===== src/rtl/series_seq_pkg.sv =====
// Shared definitions for the series evaluation controller.
//   state_t       : controller states
//   CNT_W_DEFAULT : default width of the term counter, n_terms and term_idx
package series_seq_pkg;

  localparam int CNT_W_DEFAULT = 4;

  typedef enum logic [2:0] {
    S_IDLE,
    S_INIT,
    S_MUL,
    S_WAIT,
    S_ACC,
    S_CHECK,
    S_DONE
  } state_t;

endpackage


===== src/rtl/term_counter.sv =====
// Term index counter for the series controller.
// Ports:
//   clk, rst : clock, asynchronous active-low reset
//   clear    : synchronous clear to 0 (takes priority over enable)
//   enable   : advance to the next term
//   n_terms  : latched number of terms
//   idx      : current term index
//   last     : idx is the final term (idx == n_terms-1)
module term_counter #(
  parameter int CNT_W = series_seq_pkg::CNT_W_DEFAULT
) (
  input  logic             clk,
  input  logic             rst,
  input  logic             clear,
  input  logic             enable,
  input  logic [CNT_W-1:0] n_terms,
  output logic [CNT_W-1:0] idx,
  output logic             last
);

  // The compare is one bit wider so that n_terms = 0 never matches a
  // wrapped idx+1.
  assign last = ({1'b0, idx} + {{CNT_W{1'b0}}, 1'b1}) == {1'b0, n_terms};

  // NOTE: sequential state is updated with non-blocking assignments so every
  // flop samples the pre-edge values, independent of block ordering.
  always_ff @(posedge clk or negedge rst) begin
    if (!rst) begin
      idx <= '0;
    end else if (clear) begin
      idx <= '0;
    end else if (enable && !last) begin
      // Holding at the last term keeps the counter from wrapping.
      idx <= idx + {{(CNT_W-1){1'b0}}, 1'b1};
    end
  end

endmodule


===== src/rtl/series_seq_controller.sv =====
// Control FSM for a power-series evaluator (sum of coefficient * x^k terms).
// Ports:
//   clk, rst            : clock, asynchronous active-low reset
//   start               : begin an evaluation (honoured only in IDLE)
//   abort               : cancel a running evaluation, back to IDLE
//   n_terms             : number of terms, latched at start
//   mode_vld, alt_sign  : explicit sign mode at start, else ALT_DEFAULT
//   mul_done            : datapath multiply complete (pulse)
//   lt_comp             : current term magnitude below epsilon
//   xld, rinit, tinit   : load x, clear result, preset term to 1
//   mul_go              : multiply launch pulse
//   tld, rld            : load term register, load result register
//   add_sub             : 0 = r+t, 1 = r-t
//   term_idx            : coefficient ROM address
//   ready, done         : idle indicator, completion pulse
module series_seq_controller
  import series_seq_pkg::*;
#(
  parameter int   CNT_W       = CNT_W_DEFAULT,
  parameter logic ALT_DEFAULT = 1'b1
) (
  input  logic             clk,
  input  logic             rst,
  input  logic             start,
  input  logic             abort,
  input  logic [CNT_W-1:0] n_terms,
  input  logic             mode_vld,
  input  logic             alt_sign,
  input  logic             mul_done,
  input  logic             lt_comp,
  output logic             xld,
  output logic             rinit,
  output logic             tinit,
  output logic             mul_go,
  output logic             tld,
  output logic             rld,
  output logic             add_sub,
  output logic [CNT_W-1:0] term_idx,
  output logic             ready,
  output logic             done
);

  state_t           state, state_nxt;
  logic [CNT_W-1:0] n_lat;
  logic             alt_lat;
  logic             last;
  logic             cnt_clear, cnt_enable;

  term_counter #(.CNT_W(CNT_W)) u_term_counter (
    .clk     (clk),
    .rst     (rst),
    .clear   (cnt_clear),
    .enable  (cnt_enable),
    .n_terms (n_lat),
    .idx     (term_idx),
    .last    (last)
  );

  // NOTE: state_nxt gets a default before the case so every path assigns it
  // and no latch is inferred.
  always_comb begin
    state_nxt = state;
    if (abort && state != S_IDLE) begin
      state_nxt = S_IDLE;
    end else begin
      case (state)
        S_IDLE:  if (start) state_nxt = S_INIT;
        S_INIT:  state_nxt = (n_lat == '0) ? S_DONE : S_MUL;
        S_MUL:   state_nxt = S_WAIT;
        S_WAIT:  if (mul_done) state_nxt = S_ACC;
        S_ACC:   state_nxt = S_CHECK;
        S_CHECK: state_nxt = (lt_comp || last) ? S_DONE : S_MUL;
        S_DONE:  state_nxt = S_IDLE;
        default: state_nxt = S_IDLE;
      endcase
    end
  end

  assign cnt_clear  = (state == S_INIT);
  assign cnt_enable = (state == S_CHECK) && (state_nxt == S_MUL);

  always_ff @(posedge clk or negedge rst) begin
    if (!rst) begin
      state   <= S_IDLE;
      n_lat   <= '0;
      alt_lat <= ALT_DEFAULT;
    end else begin
      state <= state_nxt;
      // Operands are captured once so later input changes cannot disturb
      // an evaluation in flight.
      if (state == S_IDLE && start) begin
        n_lat   <= n_terms;
        alt_lat <= mode_vld ? alt_sign : ALT_DEFAULT;
      end
    end
  end

  // Moore outputs decoded from the state register; tld alone follows
  // mul_done so the term register captures the product in the same cycle.
  assign ready   = (state == S_IDLE);
  assign xld     = (state == S_INIT);
  assign rinit   = (state == S_INIT);
  assign tinit   = (state == S_INIT);
  assign mul_go  = (state == S_MUL);
  assign tld     = (state == S_WAIT) && mul_done;
  assign rld     = (state == S_ACC);
  assign add_sub = (state == S_ACC) && alt_lat && term_idx[0];
  assign done    = (state == S_DONE);

endmodule


===== config.mk =====
export PLATFORM = ihp-sg13g2
export DESIGN_NAME = series_seq_controller
export DESIGN_NICKNAME = d
export VERILOG_FILES = /design/src/rtl/series_seq_pkg.sv /design/src/rtl/term_counter.sv /design/src/rtl/series_seq_controller.sv
export SDC_FILE = /design/constraint.sdc
export NUM_CORES = 1
export LEC_CHECK = 0
export BUFFER_PORTS_ARGS = -buffer_cell sg13g2_buf_4
export CAP_MARGIN = 20
export CORE_AREA = 20 20 84 87
export CTS_CLUSTER_DIAMETER = 40
export DETAILED_ROUTE_END_ITERATION = 6
export DIE_AREA = 0 0 104 107
export PLACE_DENSITY_LB_ADDON = 0.2
export SYNTH_ARGS = -nofsm -noshare
export SYNTH_HDL_FRONTEND = slang
export SYNTH_HIERARCHICAL = 1
export SYNTH_SLANG_ARGS = --single-unit

===== constraint.sdc =====
create_clock -name clk -period 4.7 [get_ports clk]
set_clock_uncertainty 0.2 [all_clocks]
set_input_delay 0.47 -clock clk [delete_from_list [all_inputs] [get_ports clk]]
set_output_delay 0.47 -clock clk [all_outputs]
set_load 0.02 [all_outputs]

* After elaboration in Yosys (flattened, before gate mapping)
Index checks and enable logic that the tools add are counted.
** Storage, ports and cells
- Flip-flop bits (word level) :: 12
- Logic and storage cells :: 36
- Output and inout port bits :: 13
** Cells by class
- Add/sub/neg operators :: 2
- Eq/ne operators :: 8
- Reductions and logical operators :: 13
- Multiplexer cells :: 9
** Operators with widths (count)
- $pmux 3 s6 :: 1
- $mux 3 :: 5
- $eq 3x2->1 const B :: 3
- $eq 3x3->1 const B :: 3
- $mux 4 :: 2
- $logic_and 1x1->1 :: 7
- $add 4x1->5 const B :: 1
- $eq 5x4->1 :: 1
- $add 4x1->4 const B :: 1
- $logic_not 4->1 :: 1
- $eq 3x1->1 const B :: 1
- $logic_not 3->1 :: 1
- $reduce_bool 3->1 :: 1
- $reduce_bool 2->1 :: 1
- $logic_not 1->1 :: 1
- $logic_or 1x1->1 :: 1
- $mux 1 :: 1

* Longest topological paths before layout
Gate-level depths: netlist of the first run.
- Depth in word-level cells :: 11
- Gate-level depth with buffers :: 10
- Gate-level depth less buffers :: 10

* By module
Netlist of the first run, hierarchy kept.
** By module, submodules not included
- series_seq_controller :: cells each 43, area an instance 749.3 sq um, times used 1
- term_counter :: cells each 45, area an instance 624.1 sq um, times used 1

* Least setup slack after synthesis of the first run
No wires, ideal clock.
- Kind :: flip-flop to flip-flop
- From :: register u_term_counter.idx[2]
- To :: register u_term_counter.idx[2]
- Stages on the path, launching flop included :: 11
- Data arrival time :: 1.671 ns
- Clock period less this slack :: 1.989 ns
- Required time :: 4.381 ns
- Setup slack :: 2.711 ns
- Library setup time :: 0.119 ns
- Path through :: dfrbpq_1 > xnor2_1 > mux2_1 > a22oi_1 > nor2_1 > or3_1 > nor4_1 > nand3_1 > nor3_1 > mux2_1 > nand2b_1
** On the way
- Cells in the longest elaborated chain, start to end :: 10
** RTL lines
- start: declaration :: RTL line term_counter.sv:17 : output logic [CNT_W-1:0] idx,
- start signal: assignment :: RTL line term_counter.sv:34 : idx <= idx + {{(CNT_W-1){1'b0}}, 1'b1};
- $add 4x1->5 :: RTL line term_counter.sv:23 : assign last = ({1'b0, idx} + {{CNT_W{1'b0}}, 1'b1}) == {1'b0, n_terms};
- $eq 5x4->1 :: RTL line term_counter.sv:23
- named net last :: RTL line series_seq_controller.sv:46 : logic last;
- $logic_or 1x1->1 :: RTL line series_seq_controller.sv:72 : S_CHECK: state_nxt = (lt_comp || last) ? S_DONE : S_MUL;
- $mux 3 :: RTL line series_seq_controller.sv:72
- $pmux 3 s6 :: RTL line series_seq_controller.sv:66 : case (state)
- $mux 3 :: RTL line series_seq_controller.sv:63 : if (abort && state != S_IDLE) begin
- $eq 3x2->1 :: RTL line series_seq_controller.sv:80 : assign cnt_enable = (state == S_CHECK) && (state_nxt == S_MUL);
- $logic_and 1x1->1 :: RTL line series_seq_controller.sv:80
- named net cnt_enable :: RTL line series_seq_controller.sv:47 : logic cnt_clear, cnt_enable;
- $logic_and 1x1->1 :: RTL line term_counter.sv:32 : end else if (enable && !last) begin
- $reduce_bool 2->1 (no line)
The timed path passes the listed nets, and every way through them passes these cells. The select of a mux whose other input is x is not followed.
A chain may end at the register's enable or synchronous reset.

* Worst setup path in the final report of the first run
Ends and elaborated chain as after synthesis.

==> results.sh, run 1 <==
export IMPL_syn_area_sq_um=1374
export IMPL_finalPower_mw=0.3967
export IMPL_start_kind="flop"
export IMPL_drtIter0Drc=41
export IMPL_final_common_cell="buf_4"
export IMPL_avgSynthCellArea_sq_um=15.61
export IMPL_final_hold_violation_count=0
export IMPL_cts_setup_buffers=0
export IMPL_taps=0
export IMPL_ys_types=25
export IMPL_final_core_util_pct=42.99
export IMPL_hold_end="alt_lat$_DFFE_PN1P_"
export IMPL_vias=670
export IMPL_clkLatencyLatePin_ps=170
export IMPL_ir_drop_mv=2.068
export IMPL_yosys_warnings=4
export IMPL_whs_ps=100.5
export IMPL_dp_cells=114
export IMPL_multi_input_area_sq_um=733.0
export IMPL_routed_via_density=5.726
export IMPL_p_clk_share_pct=8.4
export IMPL_cts_root_buffer="buf_2"
export IMPL_synth_area_top_cells="dfrbpq_1, mux2_1, nor3_1, nor2b_1, nor2_1"
export IMPL_drc=0
export IMPL_r2r_cells=10
export IMPL_path_max_fanout=6
export IMPL_final_cell_mix="buf_4, dfrbpq_1, mux2_1"
export IMPL_antennaDiodeCount=0
export IMPL_p_leak_nw=157.3
export IMPL_drv_fanout=0
export IMPL_synth_nets=100
export IMPL_worstHoldPathCells=2
export IMPL_worstMarginPinSlew_ps=381.9
export IMPL_start_util_pct=33.48
export IMPL_crit_type="flop to flop"
export IMPL_clkTransAtPathRegs_ps=70
export IMPL_gp_congestion=0.5087
export IMPL_period_needed_ps=2190
export IMPL_nFillCells=251
export IMPL_rows=17
export IMPL_grtUsageTotal_pct=3.685
export IMPL_drv_cap=0
export IMPL_endpoint_kind="flop"
export IMPL_ys_ff_latch=12
export IMPL_placed_area_sq_um=1736
export IMPL_seqPwrFrac_pct=51.9
export IMPL_fin_cells=117
export IMPL_min_from="alt_lat$_DFFE_PN1P_"
export IMPL_numCtsBuffers=3
export IMPL_pin_count=25
export IMPL_hp_class="flop to flop"
export IMPL_p_comb_share_pct=39.7
export IMPL_synth_top_area_share_pct=42.80
export IMPL_dr_pass1_iters=4
export IMPL_die_height_um=107
export IMPL_fmax_mhz=456.7
export IMPL_grt_pass1_vias=675
export IMPL_seq_area_frac_synth_pct=42.80
export IMPL_ctsResizeCount=0
export IMPL_clock_sinks=12
export IMPL_reg2reg_from="u_term_counter/idx[2]$_DFFE_PN0P_"
export IMPL_routed_wl_um=2740
export IMPL_synth_top_area_cell="dfrbpq_1"
export IMPL_rsz0062_at_grt="false"
export IMPL_antenna_found_initial=0
export IMPL_areaGrowthSynthToFinish_pct=28.40
export IMPL_layout_nets=131
export IMPL_rr_endpoint="u_term_counter/idx[2]$_DFFE_PN0P_"
export IMPL_dp_slack_ps=2554
export IMPL_metal2_length_um=1429
export IMPL_die_x_um=104
export IMPL_finalInstanceArea_sq_um=1764
export IMPL_drv_slew=0
export IMPL_critPathRequiredTime_ps=4560
export IMPL_h_tree_depth=1
export IMPL_io_buffer_count=24
export IMPL_core_area_sq_um=4102
export IMPL_grt_ovfl_total=0
export IMPL_regArea_sq_um=587.9
export IMPL_cp_arrival_ps=2050
export IMPL_setup_ws_ps=2510
export IMPL_drive_above_1_share_pct=25.64
export IMPL_cts_tree="done"
export IMPL_switching_share_pct=30.98
export IMPL_outcome="complete, no violations"
export IMPL_wl_per_cell_um=23.42
export IMPL_relSlewSlack_pct=84.77
export IMPL_clock_path_buffers=2
export IMPL_grt_max_degree=9
export IMPL_fin_crit_sh_pct=46.59
export IMPL_ff2ff_setup_slack_ps=2510
export IMPL_metal3_length_um=1277
export IMPL_powerDensity_nw_per_um2=224.9
export IMPL_dpl_hpwl_um=2317
export IMPL_timing_setup_tns_ps=0
export IMPL_grt_pass1_wl_um=4363
export IMPL_wl_metal4_um=34
export IMPL_power_switching_mw=0.1229
export IMPL_setup_violations_final=0
export IMPL_dieArea_sq_um=11130
export IMPL_internal_power_mw=0.2736
export IMPL_ctsHoldBuffers=0
export IMPL_ant_nets=0
export IMPL_syn_inst=88
[power groups by stage]
stage	Sequential (mW)	Clock, mW	Combinational [mW]
2_1_floorplan	0.203	0	0.105
3_3_place_gp	0.208	0	0.158
3_5_place_dp	0.210	0	0.160
4_1_cts	0.207	0.0348	0.160
5_1_grt	0.211	0.0393	0.172
6_report	0.206	0.0333	0.157
[worst max-delay path, stage by stage, from the launching register on]
cell and delay (ps):
dfrbpq_1 260, xnor2_1 140, mux2_1 200, a22oi_1 190
nor2_1 70, or3_1 150, nor4_1 340, nand3_1 190
nor3_1 150, mux2_1 130, nand2b_1 60
[cells in the mapped netlist]
master    instances
dfrbpq_1         12
mux2_1            8
inv_1             7
nor2_1            7
nor3_1            7
nor2b_1           6
a21oi_1           5
nand2b_1          4
o21ai_1           4
and2_1            3
nand3_1           3
nor4_1            3
xnor2_1           3
a22oi_1           2
buf_1             2
nand2_1           2
or3_1             2
a221oi_1          1
and3_1            1
and4_2            1
nand2_2           1
nand3b_1          1
nand4_1           1
nor3_2            1
or4_1             1
[worst max-delay path by stage]
stage	from	endpoint	slack [ps]	cells after the start
final	u_term_counter/idx[2]$_DFFE_PN0P_	u_term_counter/idx[2]$_DFFE_PN0P_	2510	10
after global routing	u_term_counter/idx[2]$_DFFE_PN0P_	u_term_counter/idx[2]$_DFFE_PN0P_	2350	10
after CTS	u_term_counter/idx[2]$_DFFE_PN0P_	u_term_counter/idx[2]$_DFFE_PN0P_	2520	10
after detailed placement	u_term_counter/idx[2]$_DFFE_PN0P_	u_term_counter/idx[2]$_DFFE_PN0P_	2550	10
after global placement	u_term_counter/idx[2]$_DFFE_PN0P_	u_term_counter/idx[2]$_DFFE_PN0P_	2600	10
after floorplan	u_term_counter/idx[2]$_DFFE_PN0P_	u_term_counter/idx[2]$_DFFE_PN0P_	2710	10
[routing by layer]
layer / global-route usage (%) / part of all wire [%] / up-vias
Metal5: 0 / 0 / -
Metal4: 0 / 1.2 / 0
Metal3: 6.140 / 47 / 14
Metal2: 9.024 / 52 / 277
Metal1: - / - / 379
[sequential cells by signal, summed over array words and instances (netlist names)]
register            cells
state                   3
alt_lat                 1
n_lat                   4
u_term_counter/idx      4
[logic make-up (layout without fill, tap and decap cells)]
| logic type | Yosys count | in the layout | synth area share (%) |
|---|---|---|---|
| flops | 12 | 12 | 42.80 |
| mux | 8 | 8 | 10.57 |
| xor+xnor | 3 | 3 | 3.171 |
| buf+inv | 9 | 38 | 3.831 |
| simple gates | 44 | 44 | 31.05 |
| compound gates | 12 | 12 | 8.581 |
[final cells by class]
class / count / share of cell area [%]
timing repair buffer: 28 / 21.40
multi-input combinational: 67 / 41.56
inverter: 7 / 2.160
clock buffer: 3 / 1.543
sequential: 12 / 33.33
Power figures use the tool's default switching activity.
==> run 2: changes to the inputs <==
- clock period: 4.7 -> 2.1 ns (I/O delays scaled with it)
==> results.sh, run 2 (synthesis results as in run 1) <==
export IMPL_pin_count=25
export IMPL_start_util_pct=33.48
export IMPL_final_hold_violation_count=0
export IMPL_path_delay_family="simple AND/OR/NAND/NOR gates"
export IMPL_cp_arrival_ps=1770
export IMPL_io_buffer_count=24
export IMPL_taps=0
export IMPL_setup_ws_ps=182.1
export IMPL_drtIter0Drc=49
export IMPL_dp_slack_ps=185.6
export IMPL_grt_pass1_vias=737
export IMPL_relSlewSlack_pct=89.90
export IMPL_dr_pass1_iters=4
export IMPL_clock_sinks=12
export IMPL_grt_max_degree=9
export IMPL_rows=17
export IMPL_dpl_hpwl_um=2368
export IMPL_drv_slew=0
export IMPL_endpoint_kind="flop"
export IMPL_fin_cells=122
export IMPL_critPathRequiredTime_ps=1950
export IMPL_slowest_stage="dfrbpq_2"
export IMPL_p_leak_nw=154.5
export IMPL_clkLatencyLatePin_ps=170
export IMPL_cts_root_buffer="buf_2"
export IMPL_worstMarginPinSlew_ps=253.2
export IMPL_rsz0062_at_grt="false"
export IMPL_wl_metal4_um=106
export IMPL_vias=714
export IMPL_ir_drop_mv=3.685
export IMPL_wl_per_cell_um=23.71
export IMPL_powerDensity_nw_per_um2=495.7
export IMPL_path_cells="xnor2_1 -> mux2_1 -> a22oi_1 -> nor2_1 -> or3_1 -> nor4_1 -> buf_1 -> nand3_1 -> nor3_1 -> mux2_1 -> nand2b_1"
export IMPL_clock_path_buffers=2
export IMPL_drive_above_1_share_pct=25.41
export IMPL_ant_nets=0
export IMPL_finalPower_mw=0.9021
export IMPL_start_kind="flop"
export IMPL_drc=0
export IMPL_gp_congestion=0.4935
export IMPL_crit_type="flop to flop"
export IMPL_nFillCells=254
export IMPL_grtUsageTotal_pct=3.944
export IMPL_antenna_found_initial=0
export IMPL_drv_cap=0
export IMPL_h_tree_depth=1
export IMPL_layout_nets=136
export IMPL_period_needed_ps=1918
export IMPL_die_x_um=104
export IMPL_hp_class="primary input to flop"
export IMPL_die_height_um=107
export IMPL_routed_via_density=5.852
export IMPL_slowest_delay_ps=240
export IMPL_fin_crit_sh_pct=91.33
export IMPL_metal2_length_um=1501
export IMPL_routed_wl_um=2893
export IMPL_numCtsBuffers=3
export IMPL_metal3_length_um=1285
export IMPL_core_area_sq_um=4102
export IMPL_dp_cells=117
export IMPL_grt_ovfl_total=0
export IMPL_fmax_mhz=521.4
export IMPL_clkTransAtPathRegs_ps=70
export IMPL_cts_tree="done"
export IMPL_crit_buf_inv=1
export IMPL_grt_pass1_wl_um=4708
export IMPL_drv_fanout=0
export IMPL_path_max_fanout=6
export IMPL_final_cell_mix="buf_4, dfrbpq_1, mux2_1"
export IMPL_antennaDiodeCount=0
export IMPL_outcome="complete, no violations"
export IMPL_timing_setup_tns_ps=0
export IMPL_setup_violations_final=0
export IMPL_areaGrowthSynthToFinish_pct=32.50
export IMPL_dieArea_sq_um=11130
export IMPL_final_common_cell="buf_4"
export IMPL_reg_largest_list="n_lat (4), u_term_counter/idx (4), state (3)"
export IMPL_path_common_cell="mux2_1"
[run 2: cell count changes in the layout (fill, tap and decap cells not counted)]
| cell | before | now |
|---|---|---|
| buf_1 | 4 | 7 |
| dfrbpq_2 | 0 | 1 |
| dlygate4sd3_1 | 0 | 2 |
| dfrbpq_1 | 12 | 11 |
[run 2: what timing repair did]
item	in CTS	in global routing
setup buffers	0	0
endpoints found under the setup margin	0	1
hold endpoints to repair	2	1
resized for setup	0	1
hold buffers	1	1
[run 2: through the flow]
step,util [%],area [sq um],hold WS [ps]
after global placement,42.86,1758,71.42
after global routing,44.36,1820,3.457
after detailed placement,42.86,1758,84.00
after floorplan,-,1374,62.26
final,44.36,1820,19.95
after CTS,43.92,1802,0.5175
[run 2: path summary, 6_finish.rpt]
check                                                   from                                 to  slack, ps  depth (start not counted)
hold / removal                                    n_terms[3]               n_lat[3]$_DFFE_PN0P_         20                          2
setup reg to reg           u_term_counter/idx[2]$_DFFE_PN0P_  u_term_counter/idx[2]$_DFFE_PN0P_        180                         11
setup / recovery           u_term_counter/idx[2]$_DFFE_PN0P_  u_term_counter/idx[2]$_DFFE_PN0P_        180                         11
hold reg to reg                          alt_lat$_DFFE_PN1P_                alt_lat$_DFFE_PN1P_        100                          2
max in group asynchronous                                rst  u_term_counter/idx[0]$_DFFE_PN0P_       1390                          2
min in group asynchronous                                rst               n_lat[3]$_DFFE_PN0P_         40                          1
[run 2: layout make-up]
cell class	count	area, sq um	share of cell area [%]
Clock buffer	3	27.22	1.496
Multi-Input combinational cell	67	733.0	40.28
Inverter	7	38.10	2.094
Sequential cell	12	589.7	32.40
Timing Repair Buffer	33	431.8	23.73
[run 2: per-layer routing]
metal	global-route usage, %	vias up	part of all wire [%]
Metal5	0	-	0
Metal4	0.1381	0	3.7
Metal3	6.042	25	44
Metal1	-	388	-
Metal2	10.27	301	52
[run 2: power breakdown]
part / internal, mW / switching, mW
Sequential: 0.404 / 0.0575
Combinational: 0.187 / 0.179
Clock: 0.0287 / 0.0466
==> run 3: changes to the inputs <==
==> constraint.sdc (replaced) <==
create_clock -name clk -period 2.1 [get_ports clk]
set_clock_uncertainty 0.2 [all_clocks]
set_input_delay 0.21 -clock clk [delete_from_list [all_inputs] [get_ports clk]]
set_output_delay 0.21 -clock clk [all_outputs]
set_load 0.1 [all_outputs]
==> results.sh, run 3 (synthesis results as in run 1) <==
export IMPL_outcome="complete, no violations"
export IMPL_clkLatencyLatePin_ps=180
export IMPL_cts_root_buffer="buf_2"
export IMPL_cp_arrival_ps=1770
export IMPL_grtUsageTotal_pct=4.078
export IMPL_core_area_sq_um=4102
export IMPL_period_needed_ps=1906
export IMPL_final_common_cell="buf_4"
export IMPL_taps=0
export IMPL_hp_class="primary input to flop"
export IMPL_crit_buf_inv=1
export IMPL_h_tree_depth=1
export IMPL_areaGrowthSynthToFinish_pct=33.82
export IMPL_grt_ovfl_total=0
export IMPL_powerDensity_nw_per_um2=597.1
export IMPL_p_leak_nw=152.1
export IMPL_clock_path_buffers=2
export IMPL_dpl_hpwl_um=2464
export IMPL_path_depth=11
export IMPL_use_metal3_pct=5.879
export IMPL_path_cells="xnor2_1 -> mux2_1 -> a22oi_1 -> nor2_1 -> or3_1 -> nor4_1 -> buf_1 -> nand3_1 -> nor3_2 -> mux2_1 -> nand2b_1"
export IMPL_routed_via_density=6.098
export IMPL_pin_count=25
export IMPL_gp_congestion=0.5219
export IMPL_final_cell_mix="buf_4, dfrbpq_1, mux2_1"
export IMPL_reg_largest_list="n_lat (4), u_term_counter/idx (4), state (3)"
export IMPL_grt_max_degree=9
export IMPL_drive_above_1_share_pct=28.69
export IMPL_grt_pass1_vias=744
export IMPL_r2r_cells=11
export IMPL_drv_slew=0
export IMPL_routed_wl_um=3049
export IMPL_path_delay_family="simple AND/OR/NAND/NOR gates"
export IMPL_cts_tree="done"
export IMPL_use_metal2_pct=11.28
export IMPL_setup_violations_final=0
export IMPL_rsz0062_at_grt="false"
export IMPL_ant_nets=0
export IMPL_io_buffer_count=24
export IMPL_worstMarginPinSlew_ps=204.1
export IMPL_endpoint_kind="flop"
export IMPL_start_kind="flop"
export IMPL_drv_cap=0
export IMPL_finalPower_mw=1.097
export IMPL_fin_crit_sh_pct=90.75
export IMPL_fin_cells=122
export IMPL_dieArea_sq_um=11130
export IMPL_antenna_found_initial=0
export IMPL_path_common_cell="mux2_1"
export IMPL_dp_cells=116
export IMPL_antennaDiodeCount=0
export IMPL_slowest_stage="dfrbpq_2"
export IMPL_busiest_layer="Metal2"
export IMPL_fmax_mhz=524.7
export IMPL_worstHoldPathCells=2
export IMPL_slowest_delay_ps=240
export IMPL_drv_fanout=0
export IMPL_path_max_fanout=6
export IMPL_globalRoutemetal4Util_pct=0
export IMPL_numCtsBuffers=3
export IMPL_die_x_um=104
export IMPL_die_height_um=107
export IMPL_clock_sinks=12
export IMPL_timing_setup_tns_ps=0
export IMPL_critPathRequiredTime_ps=1960
export IMPL_grt_pass1_wl_um=4809
export IMPL_relSlewSlack_pct=91.86
export IMPL_clkTransAtPathRegs_ps=70
export IMPL_layout_nets=135
export IMPL_start_util_pct=33.48
export IMPL_ir_drop_mv=10.45
export IMPL_crit_type="flop to flop"
export IMPL_vias=744
export IMPL_drtIter0Drc=89
export IMPL_drc=0
export IMPL_rows=17
export IMPL_final_hold_violation_count=0
export IMPL_wl_per_cell_um=24.99
export IMPL_cts_setup_buffers=0
export IMPL_dr_pass1_iters=4
-- run 3: cell type report --
class                           instances  area [sq um]
Timing Repair Buffer                   32         424.6
Clock buffer                            4         34.47
Fill cell                             257          2264
Sequential cell                        12         593.3
Inverter                                7         38.10
Multi-Input combinational cell         67         747.5
-- run 3: stage by stage --
| step | hold slack (ps) | setup WS, ps | instance area, sq um | utilization [%] |
|---|---|---|---|---|
| floorplan | 62.26 | 6.676 | 1386 | - |
| global placement | 72.61 | 279.0 | 1764 | 42.99 |
| detailed placement | 75.51 | 187.1 | 1764 | 42.99 |
| CTS | 12.50 | 158.6 | 1831 | 44.63 |
| global route | 1.063 | 30.81 | 1838 | 44.80 |
| finish | 18.94 | 194.2 | 1838 | 44.80 |
-- run 3: path summary, 6_finish.rpt --
path                                                    from                                end  slack, ps
hold reg to reg                          alt_lat$_DFFE_PN1P_                alt_lat$_DFFE_PN1P_         90
hold / removal                                    n_terms[1]               n_lat[1]$_DFFE_PN0P_         20
min in group asynchronous                                rst  u_term_counter/idx[0]$_DFFE_PN0P_         30
setup / recovery           u_term_counter/idx[2]$_DFFE_PN0P_  u_term_counter/idx[2]$_DFFE_PN0P_        190
max in group asynchronous                                rst               n_lat[2]$_DFFE_PN0P_       1390
setup reg to reg           u_term_counter/idx[2]$_DFFE_PN0P_  u_term_counter/idx[2]$_DFFE_PN0P_        190
-- run 3: power by group --
part | internal (mW) | switching (mW) | total [mW]
logic | 0.189 | 0.361 | 0.549
registers | 0.404 | 0.0594 | 0.464
clock network | 0.0340 | 0.0504 | 0.0845
-- run 3: routing by layer --
layer   vias to the layer above  wire [um]
Metal5                        -          0
Metal4                        0        108
Metal3                       22       1273
Metal2                      332       1666
Metal1                      390          -
-- run 3: timing repair --
item,CTS,global route
gates resized for setup,0,1
hold buffers,2,0
endpoints found under the setup margin,0,1
endpoints found under the hold margin,4,0
